## src/rtl/regmask_pkg.sv

```systemverilog
// Shared types and sizing for the register-mask encoder.
package regmask_pkg;

    localparam int N_REGS = 32;
    localparam int IDX_W  = 5;

    typedef enum logic [1:0] {
        IDLE = 2'd0,
        SCAN = 2'd1,
        DONE = 2'd2
    } enc_state_t;

    typedef logic [IDX_W-1:0] reg_idx_t;

endpackage

```

## src/rtl/regmask_encoder_if.sv

```systemverilog
// Load/index handshake bundle between pipeline control and the port sequencer.
interface regmask_encoder_if;
    import regmask_pkg::*;

    logic              load_valid;
    logic              load_ready;
    logic [N_REGS-1:0] load_vec;
    logic              flush;
    logic              idx_valid;
    logic              idx_ready;
    reg_idx_t          idx;
    logic              idx_last;
    logic              done;
    logic [IDX_W:0]    emit_cnt;

    modport master (
        output load_valid, load_vec, flush, idx_ready,
        input  load_ready, idx_valid, idx, idx_last, done, emit_cnt
    );

    modport slave (
        input  load_valid, load_vec, flush, idx_ready,
        output load_ready, idx_valid, idx, idx_last, done, emit_cnt
    );

endinterface

```

## src/rtl/regmask_encoder_prio_enc32.sv

```systemverilog
// Lowest-set-bit encoder for a 32-bit mask: four 8-bit group encoders
// followed by a 4-way group select, the inverse of the 2-to-4 / 3-to-8 decode.
module prio_enc32
    import regmask_pkg::*;
(
    input  logic [N_REGS-1:0] vec,
    output reg_idx_t          idx,
    output logic              any,
    output logic              onehot_exact
);

    logic [3:0] grp_any;
    logic [2:0] grp_lo [4];

    always_comb begin
        for (int g = 0; g < 4; g++) begin
            grp_any[g] = |vec[g*8 +: 8];
            grp_lo[g]  = 3'd0;
            // Scan high to low so the lowest set bit wins.
            for (int b = 7; b >= 0; b--) begin
                if (vec[g*8 + b]) grp_lo[g] = 3'(b);
            end
        end
    end

    always_comb begin
        idx = '0;
        casez (grp_any)
            4'b???1: idx = {2'd0, grp_lo[0]};
            4'b??10: idx = {2'd1, grp_lo[1]};
            4'b?100: idx = {2'd2, grp_lo[2]};
            4'b1000: idx = {2'd3, grp_lo[3]};
            default: idx = '0;
        endcase
    end

    assign any          = |grp_any;
    assign onehot_exact = any && ((vec & (vec - {{(N_REGS-1){1'b0}}, 1'b1})) == '0);

endmodule

```

## src/rtl/regmask_encoder.sv

```systemverilog
// Sequential mask-to-index encoder: emits each set bit of a loaded register
// mask, lowest first, one per valid/ready handshake.
//
// state | meaning
// IDLE  | waiting for a mask, load_ready high
// SCAN  | presenting lowest pending index on idx
// DONE  | one-cycle done pulse, then back to IDLE
module regmask_encoder
    import regmask_pkg::*;
(
    input  logic               clk,
    input  logic               reset,
    regmask_encoder_if.slave   bus
);

    enc_state_t        state_q, state_d;
    logic [N_REGS-1:0] pend_q, pend_d;
    logic [IDX_W:0]    cnt_q, cnt_d;

    reg_idx_t          enc_idx;
    logic              enc_any;
    logic              enc_single;
    logic [N_REGS-1:0] idx_bit;

    prio_enc32 u_prio (
        .vec          (pend_q),
        .idx          (enc_idx),
        .any          (enc_any),
        .onehot_exact (enc_single)
    );

    always_ff @(posedge clk or posedge reset) begin
        if (reset) begin
            state_q <= IDLE;
            pend_q  <= '0;
            cnt_q   <= '0;
        end else begin
            state_q <= state_d;
            pend_q  <= pend_d;
            cnt_q   <= cnt_d;
        end
    end

    always_comb begin
        idx_bit          = '0;
        idx_bit[enc_idx] = 1'b1;
    end

    always_comb begin
        state_d        = state_q;
        pend_d         = pend_q;
        cnt_d          = cnt_q;
        bus.load_ready = 1'b0;
        bus.idx_valid  = 1'b0;
        bus.idx        = '0;
        bus.idx_last   = 1'b0;
        bus.done       = 1'b0;

        unique case (state_q)
            IDLE: begin
                bus.load_ready = 1'b1;
                if (bus.load_valid) begin
                    pend_d  = bus.load_vec;
                    cnt_d   = '0;
                    state_d = (bus.load_vec != '0) ? SCAN : DONE;
                end
            end
            SCAN: begin
                bus.idx_valid = 1'b1;
                bus.idx       = enc_idx;
                bus.idx_last  = enc_single;
                // Flush wins over a same-cycle handshake and suppresses done.
                if (bus.flush) begin
                    pend_d  = '0;
                    state_d = IDLE;
                end else if (bus.idx_ready) begin
                    pend_d = pend_q & ~idx_bit;
                    cnt_d  = cnt_q + (IDX_W+1)'(1);
                    if (enc_single) state_d = DONE;
                end
            end
            DONE: begin
                bus.done = 1'b1;
                state_d  = IDLE;
            end
            default: begin
                pend_d  = '0;
                state_d = IDLE;
            end
        endcase
    end

    assign bus.emit_cnt = cnt_q;

`ifndef SYNTHESIS
    logic [IDX_W:0] loaded_pop;

    always_ff @(posedge clk or posedge reset) begin
        if (reset)
            loaded_pop <= '0;
        else if (state_q == IDLE && bus.load_valid)
            loaded_pop <= (IDX_W+1)'($countones(bus.load_vec));
    end

    a_valid_has_pend: assert property (@(posedge clk) disable iff (reset)
        bus.idx_valid |-> enc_any);

    a_pop_conserved: assert property (@(posedge clk) disable iff (reset)
        (state_q == SCAN) |-> ($countones(pend_q) + int'(cnt_q) == int'(loaded_pop)));
`endif

endmodule

```

## src/flat_wrapper.sv

```systemverilog
// flat-port wrapper written by rule: the top's interface ports become plain ports
module regmask_encoder_flat import regmask_pkg::*;
  (clk, reset, bus_load_valid, bus_load_vec, bus_flush, bus_idx_ready, bus_load_ready, bus_idx_valid, bus_idx, bus_idx_last, bus_done, bus_emit_cnt);
  regmask_encoder_if bus_i ();
  input  logic clk;
  input  logic reset;
  input wire logic [$bits(bus_i.load_valid)-1:0] bus_load_valid;
  input wire logic [$bits(bus_i.load_vec)-1:0] bus_load_vec;
  input wire logic [$bits(bus_i.flush)-1:0] bus_flush;
  input wire logic [$bits(bus_i.idx_ready)-1:0] bus_idx_ready;
  output wire logic [$bits(bus_i.load_ready)-1:0] bus_load_ready;
  output wire logic [$bits(bus_i.idx_valid)-1:0] bus_idx_valid;
  output wire logic [$bits(bus_i.idx)-1:0] bus_idx;
  output wire logic [$bits(bus_i.idx_last)-1:0] bus_idx_last;
  output wire logic [$bits(bus_i.done)-1:0] bus_done;
  output wire logic [$bits(bus_i.emit_cnt)-1:0] bus_emit_cnt;
  assign bus_i.load_valid = bus_load_valid;
  assign bus_i.load_vec = bus_load_vec;
  assign bus_i.flush = bus_flush;
  assign bus_i.idx_ready = bus_idx_ready;
  assign bus_load_ready = bus_i.load_ready;
  assign bus_idx_valid = bus_i.idx_valid;
  assign bus_idx = bus_i.idx;
  assign bus_idx_last = bus_i.idx_last;
  assign bus_done = bus_i.done;
  assign bus_emit_cnt = bus_i.emit_cnt;
  regmask_encoder u_core (.clk(clk), .reset(reset), .bus(bus_i));
endmodule
```

## config.mk

```make
export PLATFORM = ihp-sg13g2
export DESIGN_NAME = regmask_encoder_flat
export DESIGN_NICKNAME = d
export VERILOG_FILES = /design/src/rtl/regmask_pkg.sv /design/src/rtl/regmask_encoder_if.sv /design/src/rtl/regmask_encoder_prio_enc32.sv /design/src/rtl/regmask_encoder.sv /design/src/flat_wrapper.sv
export SDC_FILE = /design/constraint.sdc
export NUM_CORES = 1
export LEC_CHECK = 0
export BUFFER_PORTS_ARGS = -buffer_cell sg13g2_buf_2
export CORE_ASPECT_RATIO = 1.5
export CORE_MARGIN = 22
export CORE_UTILIZATION = 50
export DETAILED_ROUTE_END_ITERATION = 7
export PLACE_DENSITY = 0.82
export SLEW_MARGIN = 20
export SYNTH_ARGS = -nofsm -noshare
export SYNTH_HDL_FRONTEND = slang
export SYNTH_HIERARCHICAL = 1
export SYNTH_SLANG_ARGS = --single-unit
```

## constraint.sdc

```tcl
create_clock -name clk -period 3.74 [get_ports clk]
set_input_delay 0.561 -clock clk [delete_from_list [all_inputs] [get_ports clk]]
set_output_delay 0.561 -clock clk [all_outputs]
set_load 0.01 [all_outputs]
```

==> Flow_metrics.wiki, run 1 <==
{| class="wikitable"
! Metric !! Value
|-
| Largest fanout on the critical path || 7
|-
| Number of buffers added to fix hold violations after cts || 0
|-
| Post-route ant nets || 0
|-
| Smallest hold slack || 0.315 ns
|-
| Arrival @ worst endpoint || 2.06 ns
|-
| Endpoint of the worst hold path || u_core/bus.emit_cnt[5]$_DFFE_PP0P_
|-
| Buffers on Ports || a little over 50
|-
| Layout filler cell count || 631
|-
| Outcome || completed
|-
| Classification of the worst-slack hold path || flip-flop to flip-flop
|-
| Floorplan die height || ~170 µm
|-
| Vias in the first global route || 2,854
|-
| Pin count of the biggest net entering global routing || 9
|-
| Sum of negative setup slack || 0 ns
|-
| Post-layout net count || between 500 and 600
|-
| CP max stage delay || 0.30 ns
|-
| DRC violation total after the first TritonRoute iteration || between 150 and 200
|-
| Residual overflow from global routing || 0
|-
| Clock root buffer master || buf_4
|-
| Maximum buffer depth of the clock tree || 2
|-
| Overall Global Routing Usage || under 10%
|-
| Total I/O pin count || 52
|-
| Die Footprint || roughly 22,000 µm²
|-
| Setup violation total in the final timing report || 0
|-
| Final Max Slew Viols || 0
|-
| Hold Fails Final Rpt || 0
|-
| Power Density || around 220 nW/µm²
|-
| Metal2 routed wirelength after detailed routing || 6460 µm
|-
| Multi-input gate area in the final layout || roughly 2800 µm²
|-
| Syn_area_per_cell || 13.2 µm²
|-
| Post-Syn Area || 5370 µm²
|-
| Final critical-path required period || 2.62 ns
|-
| Worst slew margin relative to its limit || 82.0%
|-
| Capture point of the worst reg-to-reg path || u_core/pend_q[26]$_DFFE_PP0P_
|-
| Endpoint class of the critical path || primary output
|-
| Number of cells on the worst reg-to-reg path || 10
|-
| Effective utilization at floorplan || 50.9%
|-
| Hold path depth || 2
|-
| Vias post-DR || 3,081
|-
| Worst setup timing slack at the placement stage || approximately 1.4 ns
|-
| Gate count after technology mapping || 408
|-
| Metal4 routed wirelength || roughly 920 µm
|-
| Clk_skew || between 0.005 and 0.006 ns
|-
| Wire length of the first global-routing pass || 18,200 µm
|-
| Pins over their fanout limit || 0
|-
| Origin of the worst setup path || u_core/pend_q[0]$_DFFE_PP0P_
|-
| Number of buffers created by CTS || 9
|-
| Fraction of final layout cells sized beyond drive strength 1 || approximately 16%
|-
| Skew-Pair Late Insertion Delay || 0.23 ns
|-
| Detailed-route DRC error count || 0
|-
| Slowest CP cell || nor4_2
|-
| Cell area after placement || 5700 µm²
|-
| Die boundary width || about 130 µm
|-
| Clock slew at the register clock pins of the worst setup and hold paths || 0.05 ns
|-
| Number of cell rows || 33
|-
| Worst path cell trace || nor4_2, nand4_1, buf_1, or2_1, a221oi_1, and4_1, and3_1, and2_1, buf_2
|-
| # resized after CTS || 0
|-
| Tightest Pin Transition || 0.451 ns
|-
| Yosys Warn Count || 5
|-
| Sink Count || 40
|-
| Clock tree from TritonCTS || done
|-
| Antenna violations before repair || 0
|-
| Post-Synthesis Net Count || 445
|-
| Routed wl Metal3 || 4490 µm
|-
| Kind of critical path || flip-flop to primary output
|-
| CTS HTree Levels || 3
|-
| Flop-to-flop setup slack || approximately 1.4 ns
|-
| Routed WL per cell || ~25 µm
|-
| Vias per std cell || 6.47
|-
| Max capacitance violation total || 0
|-
| Maximum achievable frequency || 381 MHz
|-
| Fin crit share || a little over two thirds
|-
| Max IR drop VDD || approximately 0.0030 V
|-
| Placeable Area || 10,500 µm²
|-
| Post-CTS setup buffers || 0
|-
| RSZ-0062 raised after global routing || no
|-
| Wire length after detailed routing || 11,900 µm
|-
| Finished layout cell area || between 5000 and 6000 µm²
|-
| Inserted tap cell count || 0
|-
| Final worst slack || 1.12 ns
|-
| Detailed Routing Iterations Pass 1 || 4
|-
| Data required time of the worst path || 3.18 ns
|-
| Leakage power figure || approximately 310 nW
|-
| Startpoint of the worst register-to-register path || u_core/pend_q[0]$_DFFE_PP0P_
|-
| HPWL after detailed placement || around 9500 µm
|-
| Sequential cell area in the final layout || 1960 µm²
|-
| Layout overhead on the synthesized area || 8.62%
|-
| Crit start category || flip-flop
|-
| Antenna cells || 0
|-
| RD Place Congestion || 0.516
|-
| Start point of the worst min-delay path || u_core/bus.emit_cnt[5]$_DFFE_PP0P_
|-
| Utilization after layout || between 50% and 60%
|}
## worst max path at each step
stage                               to  slack, ns  cells past startpoint
after floorplan           bus_idx_last       1.85                      8
after global placement    bus_idx_last       1.55                      9
after detailed placement  bus_idx_last       1.44                      9
after CTS                 bus_idx_last       1.17                      9
after global routing      bus_idx_last       0.99                      9
final                     bus_idx_last       1.12                      9
## layout make-up
cell class,count,share of cell area (%)
repair buffers,77,11.2
flip-flops and latches,40,33.6
inverters,48,4.48
clock buffers,9,2.24
multi-input cells,302,48.5
## flip-flops by register name, indices dropped and copies added (netlist names)
signal	flops
u_core/pend_q	32
u_core/bus.emit_cnt	6
u_core/state_q	2
## per-stage QoR
| stage | instances | power, mW |
|---|---|---|
| 6_report | 476 | 1.30 |
| 5_1_grt | 476 | 1.37 |
| 4_1_cts | 476 | 1.30 |
| 3_5_place_dp | 467 | 1.12 |
| 3_3_place_gp | 467 | 1.11 |
| 2_1_floorplan | 408 | 1.02 |
## per-layer routing
| layer | up-vias | share of wire, % | global-route usage, % |
|---|---|---|---|
| Metal1 | 1580 | - | - |
| Metal3 | 125 | 38 | 10.0 |
| Metal2 | 1374 | 54 | 21.1 |
| Metal4 | 2 | 7.7 | 0.303 |
| Metal5 | - | 0.10 | 0 |
## cells in the final DEF, fill, tap and decap left out, drive strengths merged, types with 4 or more instances in the layout
master and instances:
a21oi 43, a22oi 8, nand2b 5, nor2b 13, nor2 24, inv 48
o21ai 61, nand3 24, or2 6, nor3 8, and3 4, buf 86
and2 11, nand2 54, dfrbpq 40, nand4 8, nor4 18
## power breakdown
part / switching, mW / total, mW / internal (mW)
combinational: 0.233 / 0.372 / 0.138
sequential: 0.0719 / 0.746 / 0.674
clock: 0.0962 / 0.185 / 0.0881
## worst max-delay path: cells and delay by family, from the launching register on
| kind | cells | cell delay, ns |
|---|---|---|
| AO/OA/AOI/OAI | 1 | 0.15 |
| buffers and inverters | 2 | 0.26 |
| flip-flops | 1 | 0.23 |
| AND/OR/NAND/NOR | 6 | 1.18 |
No activity file was read; power rests on OpenSTA's default activity.
==> inputs of run 2 (changes only) <==
Settings changed: ABC_AREA from default to 1, PLACE_DENSITY 0.82 to 0.81.
Clock period 3.74 ns to 2.51 ns, I/O delays scaled along.
==> run 2 against run 1 <==
  * Die area increased by 13%
  * Combinational power increased to 4.1 times the previous value
  * Wire length increased by 16%
  * Critical path depth increased by 5
  * Core utilization decreased by 0.47 points
  * Largest cell class unchanged
  * Synthesized cell count increased by 39%
  * Critical path type is now flip-flop to flip-flop
  * Count of clock-buffer cells in the layout unchanged
  * Via count increased by 19%
==> Flow_metrics.wiki, run 2 <==
{| class="wikitable"
! Metric !! Value
|-
| Synthesized-area fraction occupied by xor and xnor cells || 0%
|-
| Share of the synthesized area in compound gates (AO/OA/AOI/OAI) || 7.43%
|-
| Max IR drop VDD || 0.0111 V (+270%)
|-
| Buffers on Ports || 51 (unchanged)
|-
| Antenna cells || 0 (unchanged)
|-
| Classification of the worst-slack hold path || flip-flop to flip-flop
|-
| DRC violation total after the first TritonRoute iteration || 280 (+41%)
|-
| Design internal power || 1.89 mW (+110%)
|-
| Placeable Area || 12,500 µm² (+18%)
|-
| Number of buffers created by CTS || 9 (unchanged)
|-
| RSZ-0062 raised after global routing || no
|-
| Arrival @ worst endpoint || 2.22 ns (+0.16 ns)
|-
| Clock slew at the register clock pins of the worst setup and hold paths || 0.04 ns (about the same)
|-
| Number of cell rows || 36 (+9.1%)
|-
| Distinct cell type count of the synthesized netlist || 26
|-
| Worst setup timing slack at the placement stage || 0.451 ns (-0.984 ns)
|-
| Final critical-path required period || 2.10 ns
|-
| Sink Count || 40 (unchanged)
|-
| Startpoint of the worst register-to-register path || u_core/pend_q[3]$_DFFE_PP0P_
|-
| Outcome || completed
|-
| Tightest Pin Transition || 0.526 ns (+0.0743 ns)
|-
| Cell with the most instances after synthesis || nand2_1
|-
| Largest fanout on the critical path || 7 (unchanged)
|-
| Yosys Warn Count || 5 (unchanged)
|-
| Detailed Routing Iterations Pass 1 || 4 (unchanged)
|-
| Vias post-DR || 3,657 (+19%)
|-
| Crit start category || flip-flop
|-
| Synth cell count leaders || nand2_1 (204), nor2_1 (74), inv_1 (59), nand2_2 (55), dfrbpq_1 (40)
|-
| Post-layout net count || 679 (+32%)
|-
| # resized after CTS || 0 (unchanged)
|-
| Number of cells on the worst reg-to-reg path || 14 (+4)
|-
| Pins over their fanout limit || 0 (unchanged)
|-
| Post-route ant nets || 0 (unchanged)
|-
| Capture point of the worst reg-to-reg path || u_core/pend_q[10]$_DFFE_PP0P_
|-
| Worst slew margin relative to its limit || 79.0% (-3.0 points)
|-
| Number of flip-flops under the largest register name || 32 (unchanged)
|-
| Power spent charging and discharging nets || 1.36 mW (+240%)
|-
| Kind of critical path || flip-flop to flip-flop
|-
| RD Place Congestion || 0.525 (+1.8%)
|-
| Top area cells in the synthesized netlist || dfrbpq_1 (31%), nand2_1 (23%), nand2_2 (9.4%), nor2_1 (8.4%), inv_1 (5.0%)
|-
| Hold path depth || 2 (unchanged)
|-
| Top library cells by usage in the layout, fill and taps aside || nand2_1 (204), nor2_1 (74), inv_1 (59)
|-
| Post-synthesis mux area share || 0%
|-
| Post-CTS setup buffers || 0 (unchanged)
|-
| Leading cell type in the layout, fill and taps excluded || nand2_1
|-
| Pin count of the biggest net entering global routing || 9 (unchanged)
|-
| Vias in the first global route || 3,458 (+21%)
|-
| Post-Syn Area || 6370 µm² (+19%)
|-
| Cell type with the highest aggregate area in the netlist || dfrbpq_1
|-
| Skew-Pair Late Insertion Delay || 0.23 ns (about the same)
|-
| Die Footprint || 24,800 µm² (+13%)
|-
| Clock tree from TritonCTS || done
|-
| Origin of the worst setup path || u_core/pend_q[3]$_DFFE_PP0P_
|-
| Combinational cell fraction of total power || 47.3% (+19 points)
|-
| Residual overflow from global routing || 0 (unchanged)
|-
| Wire length of the first global-routing pass || 21,300 µm (+17%)
|-
| Number of register bits inferred by synthesis || 40
|-
| Maximum achievable frequency || 476 MHz
|-
| Setup violation total in the final timing report || 0 (unchanged)
|-
| Total I/O pin count || 52 (unchanged)
|-
| Sequential fraction of the synthesis area || 30.8%
|-
| Inserted tap cell count || 0 (unchanged)
|-
| Fraction of final layout cells sized beyond drive strength 1 || 20.6% (+5.1 points)
|-
| Floorplan die height || 182 µm (+6.6%)
|-
| Start point of the worst min-delay path || u_core/bus.emit_cnt[1]$_DFFE_PP0P_
|-
| Power Density || 475 nW/µm² (+110%)
|-
| Antenna violations before repair || 0 (unchanged)
|-
| Detailed-route DRC error count || 0 (unchanged)
|-
| Portion of total power attributed to the clock network || 8.3% (-5.9 points)
|-
| HPWL after detailed placement || 11,700 µm (+23%)
|-
| Overall Global Routing Usage || 7.87% (+0.35 points)
|-
| Hold Fails Final Rpt || 0 (unchanged)
|-
| Routed WL per cell || 21.6 µm (-14%)
|-
| Largest reg by FF count || u_core/pend_q
|-
| Layout filler cell count || 773 (+23%)
|-
| Ys flop type || dfrbpq_1
|-
| Endpoint of the worst hold path || u_core/bus.emit_cnt[1]$_DFFE_PP0P_
|-
| Final worst slack || 0.408 ns (-0.710 ns)
|-
| Clock root buffer master || buf_4
|-
| Max capacitance violation total || 0 (unchanged)
|-
| Data required time of the worst path || 2.63 ns (-0.55 ns)
|-
| Main combinational cell family by area after synthesis || simple AND/OR/NAND/NOR gates
|-
| Effective utilization at floorplan || 51.1% (+0.13 points)
|-
| Fin crit share || 83.7%
|-
| Simple-Gate Fraction of Synth Area || 51.4%
|-
| Net switching fraction of the power || 41.9% (+11 points)
|-
| Final Max Slew Viols || 0 (unchanged)
|-
| Leakage power figure || 373 nW (+19%)
|-
| CTS HTree Levels || 3 (unchanged)
|-
| Post-Synthesis Net Count || 604 (+36%)
|-
| Endpoint class of the critical path || flip-flop
|-
| Vias per std cell || 5.71 (-12%)
|-
| Layout overhead on the synthesized area || 7.43%
|-
| Maximum buffer depth of the clock tree || 2 (unchanged)
|-
| Flop-to-flop setup slack || 0.41 ns (-0.94 ns)
|-
| Number of buffers added to fix hold violations after cts || 0 (unchanged)
|-
| Wire length after detailed routing || 13,800 µm (+16%)
|-
| Clk_skew || 0.00720 ns (+0.00138 ns)
|-
| Sequential Power Share || 44.4% (-13 points)
|-
| Portion of synthesized cell area occupied by the leading cell type || just over 30%
|-
| Sum of negative setup slack || 0 ns (unchanged)
|-
| Gate count after technology mapping || 567 (+39%)
|-
| Die boundary width || 136 µm (+5.9%)
|-
| Syn_area_per_cell || 11.2 µm² (-15%)
|}
[run 2: cell count changes in the layout (fill, tap and decap cells not counted), moves of 7 or more]
| cell | previous run | this run |
|---|---|---|
| nor2_1 | 23 | 74 |
| inv_1 | 48 | 59 |
| nor4_1 | 13 | 0 |
| a21oi_1 | 43 | 15 |
| nor2_2 | 1 | 11 |
| nand2_2 | 1 | 55 |
| o21ai_1 | 61 | 32 |
| nand4_1 | 8 | 1 |
| and2_1 | 11 | 4 |
| nor2b_1 | 10 | 1 |
| nand2_1 | 53 | 204 |
[run 2: through the flow]
step	utilization (%)	hold slack, ns	cell area (µm²)	total power [mW]	cells
finish	54.9	0.308	6850	3.25	640
global route	54.9	0.323	6850	3.50	640
CTS	54.9	0.312	6850	3.26	640
detailed placement	53.8	0.301	6720	2.99	631
global placement	53.8	0.290	6720	2.93	631
floorplan	-	0.289	6370	2.63	567
[run 2: power by group through the flow]
stage / clock (mW) / combinational, mW / sequential [mW]
final: 0.271 / 1.54 / 1.44
after CTS: 0.279 / 1.54 / 1.44
after detailed placement: 0 / 1.54 / 1.45
after global placement: 0 / 1.49 / 1.44
after global routing: 0.298 / 1.73 / 1.47
after floorplan: 0 / 1.24 / 1.40
[run 2: cell type report]
| type | count | area [µm²] | share of cell area, % |
|---|---|---|---|
| flip-flops and latches | 40 | 1960 | 28.6 |
| clock buffers | 9 | 131 | 1.91 |
| repair buffers | 77 | 651 | 9.51 |
| multi-input cells | 452 | 3750 | 54.8 |
| inverters | 62 | 354 | 5.17 |
[run 2: worst max-delay path by stage]
stage / cells past startpoint / endpoint
6_report: 14 / u_core/pend_q[10]$_DFFE_PP0P_
5_1_grt: 14 / u_core/pend_q[10]$_DFFE_PP0P_
4_1_cts: 10 / bus_idx[3]
3_5_place_dp: 14 / u_core/pend_q[10]$_DFFE_PP0P_
3_3_place_gp: 14 / u_core/pend_q[10]$_DFFE_PP0P_
2_1_floorplan: 14 / u_core/pend_q[10]$_DFFE_PP0P_
[run 2: logic make-up after synthesis]
logic type,Yosys count
compound gates,51
flops,40
buf+inv,75
simple gates,401
[run 2: per-layer routing]
layer	GRT usage [%]	routed length, µm
Metal3	10.2	4990
Metal4	1.29	1220
Metal5	0	36
Metal2	21.4	7580
[run 2: critical path, stage by stage (launching register included)]
cell,delay [ns]
dfrbpq_1,0.22
nor2_2,0.11
nand2_2,0.10
nor2_2,0.14
nand2_2,0.13
nor2_2,0.15
inv_2,0.06
o21ai_1,0.27
inv_1,0.13
nor3_1,0.30
nand2_1,0.17
nand3_1,0.07
nand2_1,0.07
nand2_2,0.04
nand2_2,0.04
